$ cat config.mk
export PLATFORM = asap7
export DESIGN_NAME = rx_deser
export DESIGN_NICKNAME = d
export VERILOG_FILES = /design/src/rtl/rx_deser.sv
export SDC_FILE = /design/constraint.sdc
export NUM_CORES = 1
export LEC_CHECK = 0
export BUFFER_PORTS_ARGS = -buffer_cell BUFx4_ASAP7_75t_R
export CAP_MARGIN = 20
export CORE_MARGIN = 0.5
export CORE_UTILIZATION = 40
export CORNER = TC
export CTS_BUF_LIST = BUFx16f_ASAP7_75t_R
export DETAILED_ROUTE_END_ITERATION = 10
export GPL_TIMING_DRIVEN = 0
export PLACE_DENSITY = 0.65
export SYNTH_ARGS = -nofsm -noshare
export SYNTH_HDL_FRONTEND = slang
export SYNTH_SLANG_ARGS = --single-unit
$ cat constraint.sdc
# times in ps, capacitances in fF
create_clock -name clk -period 225 [get_ports clk]
set_clock_uncertainty 15 [all_clocks]
set_input_delay 45 -clock clk [delete_from_list [all_inputs] [get_ports clk]]
set_output_delay 45 -clock clk [all_outputs]
set_load 1 [all_outputs]
$ cat src/rtl/rx_deser.sv
// UART receive deserializer: collects DATA_WIDTH data bits from the baud
// sampler's mid-bit strobes and checks the optional parity bit and the stop
// bit(s). Each completed word is presented with a single-cycle valid pulse.
module rx_deser #(
    parameter int DATA_WIDTH = 8,
    parameter int MSB_FIRST  = 0,
    parameter int PARITY_EN  = 0,
    parameter int PARITY_ODD = 0,
    parameter int STOP_BITS  = 1
) (
    input  logic                  clk,
    input  logic                  rx_rst,
    input  logic                  start,
    input  logic                  enable,
    input  logic                  rx,
    output logic [DATA_WIDTH-1:0] data_out,
    output logic                  data_valid,
    output logic                  parity_err,
    output logic                  frame_err,
    output logic                  busy
);

    typedef enum logic [1:0] {
        IDLE   = 2'd0,
        DATA   = 2'd1,
        PARITY = 2'd2,
        STOP   = 2'd3
    } state_t;

    // Strobe counts at which the data and stop phases end.
    localparam logic [3:0] LAST_BIT  = 4'(DATA_WIDTH - 1);
    localparam logic [1:0] LAST_STOP = 2'(STOP_BITS - 1);
    localparam logic       PODD      = (PARITY_ODD != 0);
    localparam logic       PEN       = (PARITY_EN != 0);

    state_t                state_reg, state_next;
    logic [DATA_WIDTH-1:0] shreg_reg, shreg_next;
    logic [3:0]            bit_cnt_reg, bit_cnt_next;
    logic [1:0]            stop_cnt_reg, stop_cnt_next;
    logic                  perr_reg, perr_next;
    logic                  ferr_reg, ferr_next;
    logic [DATA_WIDTH-1:0] data_out_reg, data_out_next;
    logic                  data_valid_reg, data_valid_next;
    logic                  parity_err_reg, parity_err_next;
    logic                  frame_err_reg, frame_err_next;

    // Shift register contents after taking in the current rx sample.
    logic [DATA_WIDTH-1:0] shift_in;

    genvar gi;
    generate
        for (gi = 0; gi < DATA_WIDTH; gi++) begin : g_shift
            if (MSB_FIRST != 0) begin : g_msb
                // First bit received ends up in the top position.
                if (gi == 0) begin : g_edge
                    assign shift_in[gi] = rx;
                end else begin : g_mid
                    assign shift_in[gi] = shreg_reg[gi-1];
                end
            end else begin : g_lsb
                // First bit received ends up in bit 0.
                if (gi == DATA_WIDTH - 1) begin : g_edge
                    assign shift_in[gi] = rx;
                end else begin : g_mid
                    assign shift_in[gi] = shreg_reg[gi+1];
                end
            end
        end
    endgenerate

    // Framing FSM: next state, datapath updates and completion outputs.
    always_comb begin
        state_next      = state_reg;
        shreg_next      = shreg_reg;
        bit_cnt_next    = bit_cnt_reg;
        stop_cnt_next   = stop_cnt_reg;
        perr_next       = perr_reg;
        ferr_next       = ferr_reg;
        data_out_next   = data_out_reg;
        data_valid_next = 1'b0;
        parity_err_next = 1'b0;
        frame_err_next  = 1'b0;

        case (state_reg)
            IDLE: begin
                // enable is deliberately ignored here; only start arms a frame.
                if (start) begin
                    state_next   = DATA;
                    bit_cnt_next = 4'd0;
                    shreg_next   = '0;
                    perr_next    = 1'b0;
                    ferr_next    = 1'b0;
                end
            end
            DATA: begin
                if (enable) begin
                    shreg_next   = shift_in;
                    bit_cnt_next = bit_cnt_reg + 4'd1;
                    if (bit_cnt_reg == LAST_BIT) begin
                        state_next    = PEN ? PARITY : STOP;
                        stop_cnt_next = 2'd0;
                    end
                end
            end
            PARITY: begin
                if (enable) begin
                    perr_next     = ((^shreg_reg) ^ rx) != PODD;
                    state_next    = STOP;
                    stop_cnt_next = 2'd0;
                end
            end
            STOP: begin
                if (enable) begin
                    ferr_next     = ferr_reg | ~rx;
                    stop_cnt_next = stop_cnt_reg + 2'd1;
                    if (stop_cnt_reg == LAST_STOP) begin
                        // A start in this same cycle is dropped; the sampler re-issues it.
                        state_next      = IDLE;
                        data_out_next   = shreg_reg;
                        data_valid_next = 1'b1;
                        parity_err_next = PEN & perr_reg;
                        frame_err_next  = ferr_reg | ~rx;
                    end
                end
            end
            default: begin
                state_next = IDLE;
            end
        endcase
    end

    // State and output registers with synchronous reset.
    always_ff @(posedge clk) begin
        if (rx_rst) begin
            state_reg      <= IDLE;
            shreg_reg      <= '0;
            bit_cnt_reg    <= 4'd0;
            stop_cnt_reg   <= 2'd0;
            perr_reg       <= 1'b0;
            ferr_reg       <= 1'b0;
            data_out_reg   <= '0;
            data_valid_reg <= 1'b0;
            parity_err_reg <= 1'b0;
            frame_err_reg  <= 1'b0;
        end else begin
            state_reg      <= state_next;
            shreg_reg      <= shreg_next;
            bit_cnt_reg    <= bit_cnt_next;
            stop_cnt_reg   <= stop_cnt_next;
            perr_reg       <= perr_next;
            ferr_reg       <= ferr_next;
            data_out_reg   <= data_out_next;
            data_valid_reg <= data_valid_next;
            parity_err_reg <= parity_err_next;
            frame_err_reg  <= frame_err_next;
        end
    end

    assign data_out   = data_out_reg;
    assign data_valid = data_valid_reg;
    assign parity_err = parity_err_reg;
    assign frame_err  = frame_err_reg;
    assign busy       = (state_reg != IDLE);

endmodule

Word-level counts from Yosys, hierarchy flattened
Cells that the tools add are included.
W data, S select, Z words.
{ "totals": {"out_inout_bits": 12, "register_bits": 27, "inputBits": 5} }
{ "classes": {"n_bitwise": 5, "n_reduce_logical": 13, "eq_ne": 10, "mux": 22, "addsub": 2} }
{ "ops": {"columns": ["op", "count"], "rows": [
  ["$mux W2", 10],
  ["$mux W8", 2],
  ["$pmux W8 S2", 1],
  ["$ne A2 B2 Y1 const B", 6],
  ["$reduce_and A3 Y1", 3],
  ["$mux W4", 2],
  ["$pmux W2 S4", 1],
  ["$pmux W4 S2", 1],
  ["$pmux W2 S3", 1],
  ["$reduce_and A6 Y1", 1],
  ["$reduce_bool A2 Y1", 3],
  ["$reduce_and A5 Y1", 1],
  ["$add A4 B1 Y4 const B", 1],
  ["$eq A2 B2 Y1 const B", 2],
  ["$eq A4 B3 Y1 const B", 1],
  ["$logic_not A2 Y1", 2],
  ["$not A1 Y1", 4],
  ["$reduce_or A4 Y1", 1],
  ["$mux W1", 3],
  ["$reduce_bool A3 Y1", 1],
  ["$reduce_or A3 Y1", 1],
  ["$add A2 B1 Y2 const B", 1],
  ["$eq A2 B1 Y1 const B", 1],
  ["$pmux W1 S2", 1],
  ["$or A1 B1 Y1", 1]
]} }

Depth between registers and ports, before layout
Gate-level depths: netlist (run 1).
{ "logic_depth": {"ltp_word": 4, "mapped_depth": 7, "depth_no_buf": 4} }

Least setup slack after synthesis (run 1)
OpenSTA, ideal clock, no wires.
{ "synth_timing": {"path_type": "register to register", "start": "register state_reg[0]", "end": "register bit_cnt_reg[2]", "stages_incl_launch_ff": 7, "n_path_buf": 2, "t_arrival_ps": 196.1, "slack_ps": -7.4, "setup_ps": 21.3, "t_required_ps": 188.7, "synth_period_minus_slack_ps": 232.4, "cell_sequence": "DFFHQNx1 > BUFx6f > INVx1 > AO21x1 > BUFx3 > OA211x2 > OAI22x1"} }
{ "synth_between": {"elab_chain_cells": 3, "elab_cells_between_ends": 7, "cone_classes": "3 x eq/ne; 1 x mux; 3 x reduce/logical"} }
{ "synth_lines": {"columns": ["item", "line", "source"], "rows": [
  ["start, declared", "36", "state_t state_reg, state_next;"],
  ["start signal, assigned", "146", "state_reg <= state_next;"],
  ["$eq A2 B1 Y1 or $logic_not A2 Y1 (tied branches)", "84", "case (state_reg)"],
  ["$ne A2 B2 Y1 (no source line) or $reduce_bool A2 Y1 (tied branches)", null, null],
  ["$reduce_and A3 Y1 (no source line)", null, null],
  ["end signal, assigned", "148", "bit_cnt_reg <= bit_cnt_next;"],
  ["end, declared", "38", "logic [3:0] bit_cnt_reg, bit_cnt_next;"]
]} }
Parallel ways exist; a longest one is shown, timed or not.
A chain may end at the register's enable or synchronous reset.

Worst setup path in the final report (run 1)
{ "layout_timing": {"start": "register state_reg[0]", "end": "register data_out_reg[1] (netlist: data_out[1])"} }
{ "layout_between": {"elab_chain_cells": 2} }
{ "layout_lines": {"columns": ["item", "line", "source"], "rows": [
  ["$eq A2 B2 Y1", "84", null],
  ["$reduce_and A3 Y1 (no source line)", null, null],
  ["end signal, assigned", "152", "data_out_reg <= data_out_next;"],
  ["end, declared", "42", "logic [DATA_WIDTH-1:0] data_out_reg, data_out_next;"]
]} }
No other way between the ends.

==> results of run 1 <==
Yosys cell counts, types with 2 or more instances:
library cell	n
AND2x2	3
AND3x1	4
AND4x1	3
AO21x1	10
AOI211x1	2
AOI21x1	9
AOI221x1	2
BUFx2	7
BUFx6f	3
DFFHQNx1	27
INVx1	20
NAND2x1	10
NOR2x1	3
OA211x2	13
OAI21x1	2
OR2x2	9
OR3x1	6
OR4x1	2
routing by layer:
layer | track usage (%) | vias up
M1 | - | 523
M2 | 15.0 | 679
M3 | 14.3 | 51
M4 | 1.26 | 20
M5 | 2.13 | 0
M6 | 0 | 0
M7 | 0 | -
area by class of cell:
cell class                 count  share of cell area (%)
multi-input combinational     83                    37.2
sequential                    27                    33.3
timing repair buffer          20                    8.56
tap                           50                    6.16
clock buffer                   4                    5.42
buffer                        11                    5.42
inverter                      20                    3.82
tie                            1                   0.185
worst max-delay path by stage:
stage	startpoint	to	slack, ps	cells past startpoint
2_1_floorplan	state_reg[0]	bit_cnt_reg[2]	-3	6
3_3_place_gp	enable	bit_cnt_reg[2]	-18	6
3_5_place_dp	enable	bit_cnt_reg[2]	-19	6
4_1_cts	state_reg[0]	data_out[3]	-3	7
5_1_grt	state_reg[0]	data_out[3]	-8	7
6_report	state_reg[0]	data_out[1]	-5	7
critical path: stages (launching register included):
cell,delay [ps]
DFFHQNx1,52
BUFx6f,26
NOR2x2,12
AND4x1,35
BUFx6f,22
BUFx3,19
NAND2x1,8
OA211x2,35
metrics by stage:
step                      hold WS, ps  instance area [µm²]  setup TNS [ps]
after global placement           43.4                 21.7            -144
after CTS                        17.4                 23.5           -23.4
after floorplan                  41.5                 18.8           -3.06
after detailed placement         43.7                 21.7            -152
final                            16.7                 23.7           -32.2
after global routing             19.2                 23.7            -101
timing repair:
item                       4_1_cts  5_1_grt
resized for setup                2        1
gates cloned                     0        1
pin swaps                        2        2
setup buffers                    4        1
setup endpoints to repair       11       18
power by group through the flow:
stage / sequential [mW] / combinational [mW] / clock [mW]
CTS: 0.146 / 0.0229 / 0.178
global route: 0.146 / 0.0239 / 0.182
detailed placement: 0.150 / 0.0222 / 0
floorplan: 0.150 / 0.0179 / 0
global placement: 0.150 / 0.0222 / 0
finish: 0.146 / 0.0228 / 0.177
cells by family after synthesis:
group	count (synthesis)
AO/OA/AOI/OAI	40
XOR/XNOR	1
buffers and inverters	32
flip-flops	27
other	1
AND/OR/NAND/NOR	42
==> flow_summary.ini, run 1 <==
[run_status]
status = complete, but fails checks
violations = setup timing

[worst_setup_path]
r2r-start = state_reg[0]
worstPathArrival_ps = 247
reg2regPathDepth = 7
cp_max_fo = 8
rr_endpoint = data_out[1]
r2r_setup_slack_ps = -5
worstSetupStartpointType = register
worstSetupPathType = register to register
endpoint_kind = register
worstPathRequired_ps = 242

[pwr]
combPwrFrac_pct = 6.6
total_power_uw = 346
power.internal_uw = 278
swShare_pct = 19.8
p_leak_nw = 24.9
ir_worst_vdd_mv = 4.49
switchingPower_uw = 68.4
p_per_area_nw_per_um2 = 14600
pwr-share-clk_pct = 51.3
seqPwrFrac_pct = 42.1

[clock_network]
htreeDepth = 1
cts_buffers = 3
cts.sinks = 27
cts_max_path_buffers = 2
clkSlewWorstSetupHoldPaths_ps = 13
cts_hold_buf = 0
root_buffer = BUFx16f
insertion_delay_ps = 38
cts_tree = built

[global_routing]
first_global_vias = 1227
grt_use_total_pct = 6.79
globalRouteOverflowTotal = 0
grt_max_degree = 17
grt_pass1_wl_um = 518

[hold_path]
whs_path_depth = 2
hold_end = stop_cnt_reg[0]
hp-start = rx_rst
min-delay-path-class = input port to register

[placed_design]
portBuffers = 14
gp_congestion = 0.493
dpl.hpwl_um = 215
pre_cts_slack_ps = -18.9
dp_cells = 207

[floorplan]
die_h_um = 7.85
die_w_um = 7.85
num_io_pins = 17
die_area_um2 = 61.6
fp.coreArea_um2 = 45.9
initial_core_util_pct = 40.9
rows = 25

[timing]
fin_crit_sh_pct = 102
min_period_ps = 230
fin_ws_ps = -4.74
tightest_slew_ps = 70.0
relSlewSlack_pct = 78.1
clock.fmax_ghz = 4.35
final_max_slew_viol_count = 0
finalSetupViolCount = 11
rsz0062_at_grt = yes
finalHoldViolations = 0

[detailed_routing]
drt_iter0_drc = 24
routedLengthm2_um = 126
highest_layer = M5
wl_m3_um = 157
wire_per_inst_um = 1.42
remaining_drc_errors = 0
vias = 1273
m4_length_um = 13
dr.pass1.iters = 2
postRouteAntennaNets = 0
via_per_inst = 5.89
drt_wl_total_um = 306

[flow_run]
cap_violations = 0

[synthesis]
yosys_warnings = 1
avgSynthCellArea_um2 = 0.131
netlist_area_um2 = 18.8
synth_cells = 143
synth_compound_area_share_pct = 24.9
synth_area_leader_cell = DFFHQNx1
synthAdderAreaFrac_pct = 0
synthFlopType = DFFHQNx1
async_flop_share_pct = 0
synth_comb_area_leader = compound AO/OA/AOI/OAI gates
yosys_register_bits = 27
synth_top_area_share_pct = 42.0
synth-simple-area-share_pct = 20.4
ys_types = 26
seq_area_frac_synth_pct = 42.0
synth_xor_xnor_area_share_pct = 0.855
synth_nets = 148
synth_area_leaders = DFFHQNx1, OA211x2, AOI21x1

[final_layout]
n_fill_cell = 233
utilization_pct = 51.5
nets = 172
ff_latch_area_um2 = 7.87
final_cells = 216
final_cell_mix = DFFHQNx1, INVx1, BUFx4
syn_to_final_growth_pct = 26.1
multi_input_area_um2 = 8.79
final_common_cell = DFFHQNx1
drive_above_1_share_pct = 39.8
antennaDiodeCount = 0
Power figures use the tool's default switching activity.
==> inputs of run 2 (changes only) <==
--- a/config.mk
+++ b/config.mk
@@ -7,13 +7,16 @@
 export LEC_CHECK = 0
 export BUFFER_PORTS_ARGS = -buffer_cell BUFx4_ASAP7_75t_R
 export CAP_MARGIN = 20
+export CELL_PAD_IN_SITES_DETAIL_PLACEMENT = 1
+export CELL_PAD_IN_SITES_GLOBAL_PLACEMENT = 1
+export CORE_ASPECT_RATIO = 0.6
 export CORE_MARGIN = 0.5
 export CORE_UTILIZATION = 40
 export CORNER = TC
 export CTS_BUF_LIST = BUFx16f_ASAP7_75t_R
 export DETAILED_ROUTE_END_ITERATION = 10
 export GPL_TIMING_DRIVEN = 0
-export PLACE_DENSITY = 0.65
+export PLACE_DENSITY = 0.78
 export SYNTH_ARGS = -nofsm -noshare
 export SYNTH_HDL_FRONTEND = slang
 export SYNTH_SLANG_ARGS = --single-unit
==> run 2 against run 1 <==
  * The run still ends with setup timing unresolved
  * Combinational power rose by 18%
  * Hold slack gained 1.3 ps
  * Final area rose by 1.3%
  * Critical path depth unchanged
  * Clock-buffer cell count did not move
  * Critical path type unchanged
  * Critical endpoint is now data_out[2]
  * Largest power group unchanged
==> flow_summary.ini, run 2 (same netlist as run 1, synthesis figures left out) <==
[hold_path]
min-delay-path-class = input port to register
whs_path_depth = 2

[floorplan]
initial_core_util_pct = 41.6
fp.coreArea_um2 = 45.2
die_w_um = 9.84
num_io_pins = 17
die_h_um = 6.31
rows = 19
die_area_um2 = 62.1

[pwr]
swShare_pct = 19.6
combPwrFrac_pct = 7.7
pwr-share-clk_pct = 50.5
ir_worst_vdd_mv = 5.99
total_power_uw = 349
power.internal_uw = 281
p_leak_nw = 26.1
seqPwrFrac_pct = 41.8
p_per_area_nw_per_um2 = 14600
switchingPower_uw = 68.3

[final_layout]
syn_to_final_growth_pct = 27.7
antennaDiodeCount = 0
nets = 177
final_cell_area_um2 = 24.0
drive_above_1_share_pct = 43.3
final_cell_mix = DFFHQNx1, INVx1, BUFx4
final_cells = 209
final_common_cell = DFFHQNx1
n_fill_cell = 307

[worst_setup_path]
path_delay_family = buffers and inverters
worstSetupStartpointType = register
worstPathCellList = BUFx6f > NOR2x2 > AND4x1 > BUFx6f > BUFx6f > NAND2x1 > OA211x2
worstSetupPathType = register to register
endpoint_kind = register
critPathSlowestCell = DFFHQNx1
crit_top_cell = BUFx6f
worstPathArrival_ps = 248
cp.depth = 7
reg2regPathDepth = 7
cp.buffers_inverters = 3
cp_max_fo = 7
slowest_delay_ps = 52
worstPathRequired_ps = 241

[placed_design]
place_area_um2 = 21.4
dp_cells = 195
portBuffers = 14
dpl.hpwl_um = 253
gp_congestion = 0.573

[timing]
clock.fmax_ghz = 4.31
finalSetupViolCount = 15
tightest_slew_ps = 63.9
final_max_slew_viol_count = 0
rsz0062_at_grt = yes
fin_ws_ps = -6.94
finalHoldViolations = 0
fin_crit_sh_pct = 103
relSlewSlack_pct = 80.0
min_period_ps = 232

[detailed_routing]
wire_per_inst_um = 1.72
routedLengthm2_um = 159
via_per_inst = 6.45
wl_m3_um = 166
dr.pass1.iters = 2
m4_length_um = 27
drt_iter0_drc = 24
remaining_drc_errors = 0
drt_wl_total_um = 359
vias = 1348
postRouteAntennaNets = 0

[global_routing]
first_global_vias = 1346
globalRouteOverflowTotal = 0
grt_pass1_wl_um = 603
grt_max_degree = 17
grt_use_total_pct = 7.53

[clock_network]
htreeDepth = 1
cts_tree = built
insertion_delay_ps = 38
cts_buffers = 3
cts_max_path_buffers = 2
cts_hold_buf = 0
cts.sinks = 27
clkSlewWorstSetupHoldPaths_ps = 13
root_buffer = BUFx16f

[run_status]
violations = setup timing
status = complete, but fails checks

[flow_run]
cap_violations = 0
## run 2: cell types whose count changed in the layout (fill, tap and decap cells not counted)
cell / change
BUFx6f: +3
OR3x1: -1
AND3x2: +2
OR3x2: +1
BUFx3: +2
AND3x1: -2
## run 2: final timing paths
path / startpoint / end / slack (ps)
worst max-delay path: state_reg[0] / data_out[2] / -7
worst min-delay path: rx_rst / stop_cnt_reg[0] / 18
worst max register to register: state_reg[0] / data_out[2] / -7
worst min register to register: ferr_reg / ferr_reg / 44
## run 2: timing repair
action	4_1_cts	5_1_grt
setup buffers	8	2
setup endpoints to repair	11	23
cloned	1	0
endpoints found under the hold margin	0	0
gates resized for setup	3	3
pin swaps	5	9
## run 2: area by class of cell
class	count	area, µm²	share of cell area [%]
Sequential cell	27	7.87	32.8
Inverter	20	0.904	3.77
Buffer	11	1.28	5.35
Timing Repair Buffer	25	2.64	11.0
Tap cell	38	1.11	4.62
Multi-Input combinational cell	83	8.84	36.9
Tie cell	1	0.0437	0.182
Clock buffer	4	1.28	5.35
## run 2: routing by layer
layer | track usage [%] | share of wire, % | vias to the layer above
M4 | 2.86 | 7.5 | 12
M1 | - | - | 533
M7 | 0 | 0 | -
M2 | 17.5 | 44 | 741
M3 | 14.8 | 46 | 62
M6 | 0 | 0 | 0
M5 | 1.59 | 1.7 | 0
## run 2: power groups by stage
stage	logic [mW]	clock network, mW	registers, mW
3_3_place_gp	0.0223	0	0.150
5_1_grt	0.0282	0.181	0.146
4_1_cts	0.0269	0.178	0.146
3_5_place_dp	0.0225	0	0.150
2_1_floorplan	0.0179	0	0.150
6_report	0.0270	0.176	0.146
## run 2: stage by stage
step | setup slack (ps) | TNS (ps) | util, % | hold WS [ps]
global route | -12.3 | -140 | 53.1 | 18.8
floorplan | -3.06 | -3.06 | - | 41.5
detailed placement | -19.5 | -178 | 47.3 | 44.0
global placement | -19.0 | -158 | 47.3 | 43.5
CTS | -3.06 | -13.2 | 52.7 | 16.9
finish | -6.94 | -47.7 | 53.1 | 18.0
==> inputs of run 3 (changes only) <==
--- a/config.mk
+++ b/config.mk
@@ -11,12 +11,12 @@
 export CELL_PAD_IN_SITES_GLOBAL_PLACEMENT = 1
 export CORE_ASPECT_RATIO = 0.6
 export CORE_MARGIN = 0.5
-export CORE_UTILIZATION = 40
+export CORE_UTILIZATION = 41
 export CORNER = TC
 export CTS_BUF_LIST = BUFx16f_ASAP7_75t_R
 export DETAILED_ROUTE_END_ITERATION = 10
 export GPL_TIMING_DRIVEN = 0
-export PLACE_DENSITY = 0.78
+export PLACE_DENSITY_LB_ADDON = 0.1
 export SYNTH_ARGS = -nofsm -noshare
 export SYNTH_HDL_FRONTEND = slang
 export SYNTH_SLANG_ARGS = --single-unit
==> run 3 against run 2 <==
  * The flow still finishes with violations (setup timing)
  * Largest cell class unchanged
  * Clock-buffer cell count is 1 lower
  * Non-clock buffer count shrank 6
  * Sequential share of layout area up 1.6 points
  * Highest routed layer unchanged
  * Maximum frequency grew 2.9%
==> flow_summary.ini, run 3 (same netlist as run 1, synthesis figures left out) <==
[final_layout]
syn_to_final_growth_pct = 21.8
drive_above_1_share_pct = 40.0
multi_input_area_um2 = 8.76
final_cell_area_um2 = 22.9
n_fill_cell = 294
nets = 171
final_common_cell = DFFHQNx1
final_cells = 203
utilization_pct = 51.6
ff_latch_area_um2 = 7.87
final_cell_mix = DFFHQNx1, INVx1, BUFx4
antennaDiodeCount = 0

[worst_setup_path]
r2r-start = state_reg[0]
worstSetupStartpointType = register
crit_start = state_reg[0]
crit_top_cell = BUFx6f
rr_endpoint = bit_cnt_reg[2]
slowest_delay_ps = 51
worstPathRequired_ps = 233
timing.critical_path.to = bit_cnt_reg[2]
cp.depth = 6
cp.buffers_inverters = 2
cp_max_fo = 6
endpoint_kind = register
critPathSlowestCell = DFFHQNx1
path_delay_family = compound AO/OA/AOI/OAI gates
worstPathArrival_ps = 233
worstPathCellList = BUFx6f > AND2x4 > AO21x1 > BUFx6f > OA211x2 > OAI22x1
r2r_setup_slack_ps = -0.3
worstSetupPathType = register to register
reg2regPathDepth = 6

[detailed_routing]
highest_layer = M5
routedLengthm2_um = 161
m4_length_um = 20
drt_iter0_drc = 11
wl_m3_um = 148
wire_per_inst_um = 1.66
via_per_inst = 6.28
postRouteAntennaNets = 0
remaining_drc_errors = 0
drt_wl_total_um = 336
dr.pass1.iters = 3
vias = 1274

[run_status]
status = complete, but fails checks
violations = setup timing

[placed_design]
gp_congestion = 0.561
dpl.hpwl_um = 247
dp_cells = 195
portBuffers = 14
place_area_um2 = 21.4

[floorplan]
initial_core_util_pct = 42.3
die_area_um2 = 60.7
rows = 19
die_h_um = 6.24
fp.coreArea_um2 = 44.3
num_io_pins = 17
die_w_um = 9.73

[timing]
min_period_ps = 225
final_max_slew_viol_count = 0
tightest_slew_ps = 63.9
whs_ps = 20.7
fin_tns_setup_ps = -0.359
fin_ws_ps = -0.310
fin_crit_sh_pct = 100
finalSetupViolCount = 2
rsz0062_at_grt = yes
clock.fmax_ghz = 4.44
relSlewSlack_pct = 80.0
finalHoldViolations = 0

[pwr]
p_per_area_nw_per_um2 = 13900
ir_worst_vdd_mv = 5.82
p_leak_nw = 23.5

[clock_network]
clkSlewWorstSetupHoldPaths_ps = 12
cts.sinks = 27
cts_hold_buf = 0
cts_tree = built
htreeDepth = 1
insertion_delay_ps = 37
cts_max_path_buffers = 2
cts_buffers = 3
root_buffer = BUFx16f

[hold_path]
whs_path_depth = 2
min-delay-path-class = input port to register

[global_routing]
globalRouteOverflowTotal = 0
grt_use_total_pct = 7.70
first_global_vias = 1230
grt_max_degree = 18
grt_pass1_wl_um = 573

[flow_run]
cap_violations = 0
run 3: cell types whose count changed in the layout (fill, tap and decap cells not counted), sizes merged:
cell  delta
BUF      -7
INV      +1
run 3: repair_timing:
| item | in CTS | in global routing |
|---|---|---|
| setup buffers | 6 | 0 |
| endpoints found under the setup margin | 13 | 11 |
| pin swaps | 2 | 0 |
| resized for setup | 3 | 1 |
run 3: how the worst min path moves through the flow:
stage                  start              end  slack (ps)
finish                rx_rst  stop_cnt_reg[0]          21
global route          rx_rst  stop_cnt_reg[0]          22
CTS                   rx_rst  stop_cnt_reg[0]          21
detailed placement  ferr_reg         ferr_reg          43
global placement    ferr_reg         ferr_reg          43
floorplan           ferr_reg         ferr_reg          41
run 3: cell type report:
type / count / share of cell area, %
Buffer: 10 / 4.46
Sequential cell: 27 / 34.4
Tie cell: 1 / 0.191
Tap cell: 38 / 4.85
Multi-Input combinational cell: 83 / 38.3
Timing Repair Buffer: 20 / 9.31
Clock inverter: 1 / 0.255
Inverter: 20 / 3.95
Clock buffer: 3 / 4.21
run 3: metrics by stage:
step	worst slack, ps	total power, mW
final	-0.310	0.318
after global routing	-5.06	0.324
after CTS	0.369	0.319
after detailed placement	-21.4	0.172
after global placement	-19.3	0.172
after floorplan	-3.06	0.167
run 3: report_power, final:
group / total (mW) / switching, mW / internal [mW]
Clock: 0.145 / 0.0512 / 0.0938
Combinational: 0.0272 / 0.0139 / 0.0133
Sequential: 0.146 / 0.00119 / 0.145
Total: 0.318 / 0.0662 / 0.252
run 3: routing by layer:
layer  up-vias  GRT usage, %
M2         689          19.2
M6           0             0
M1         521             -
M5           0          1.09
M4          12          2.50
M3          52          14.6
M7           -             0
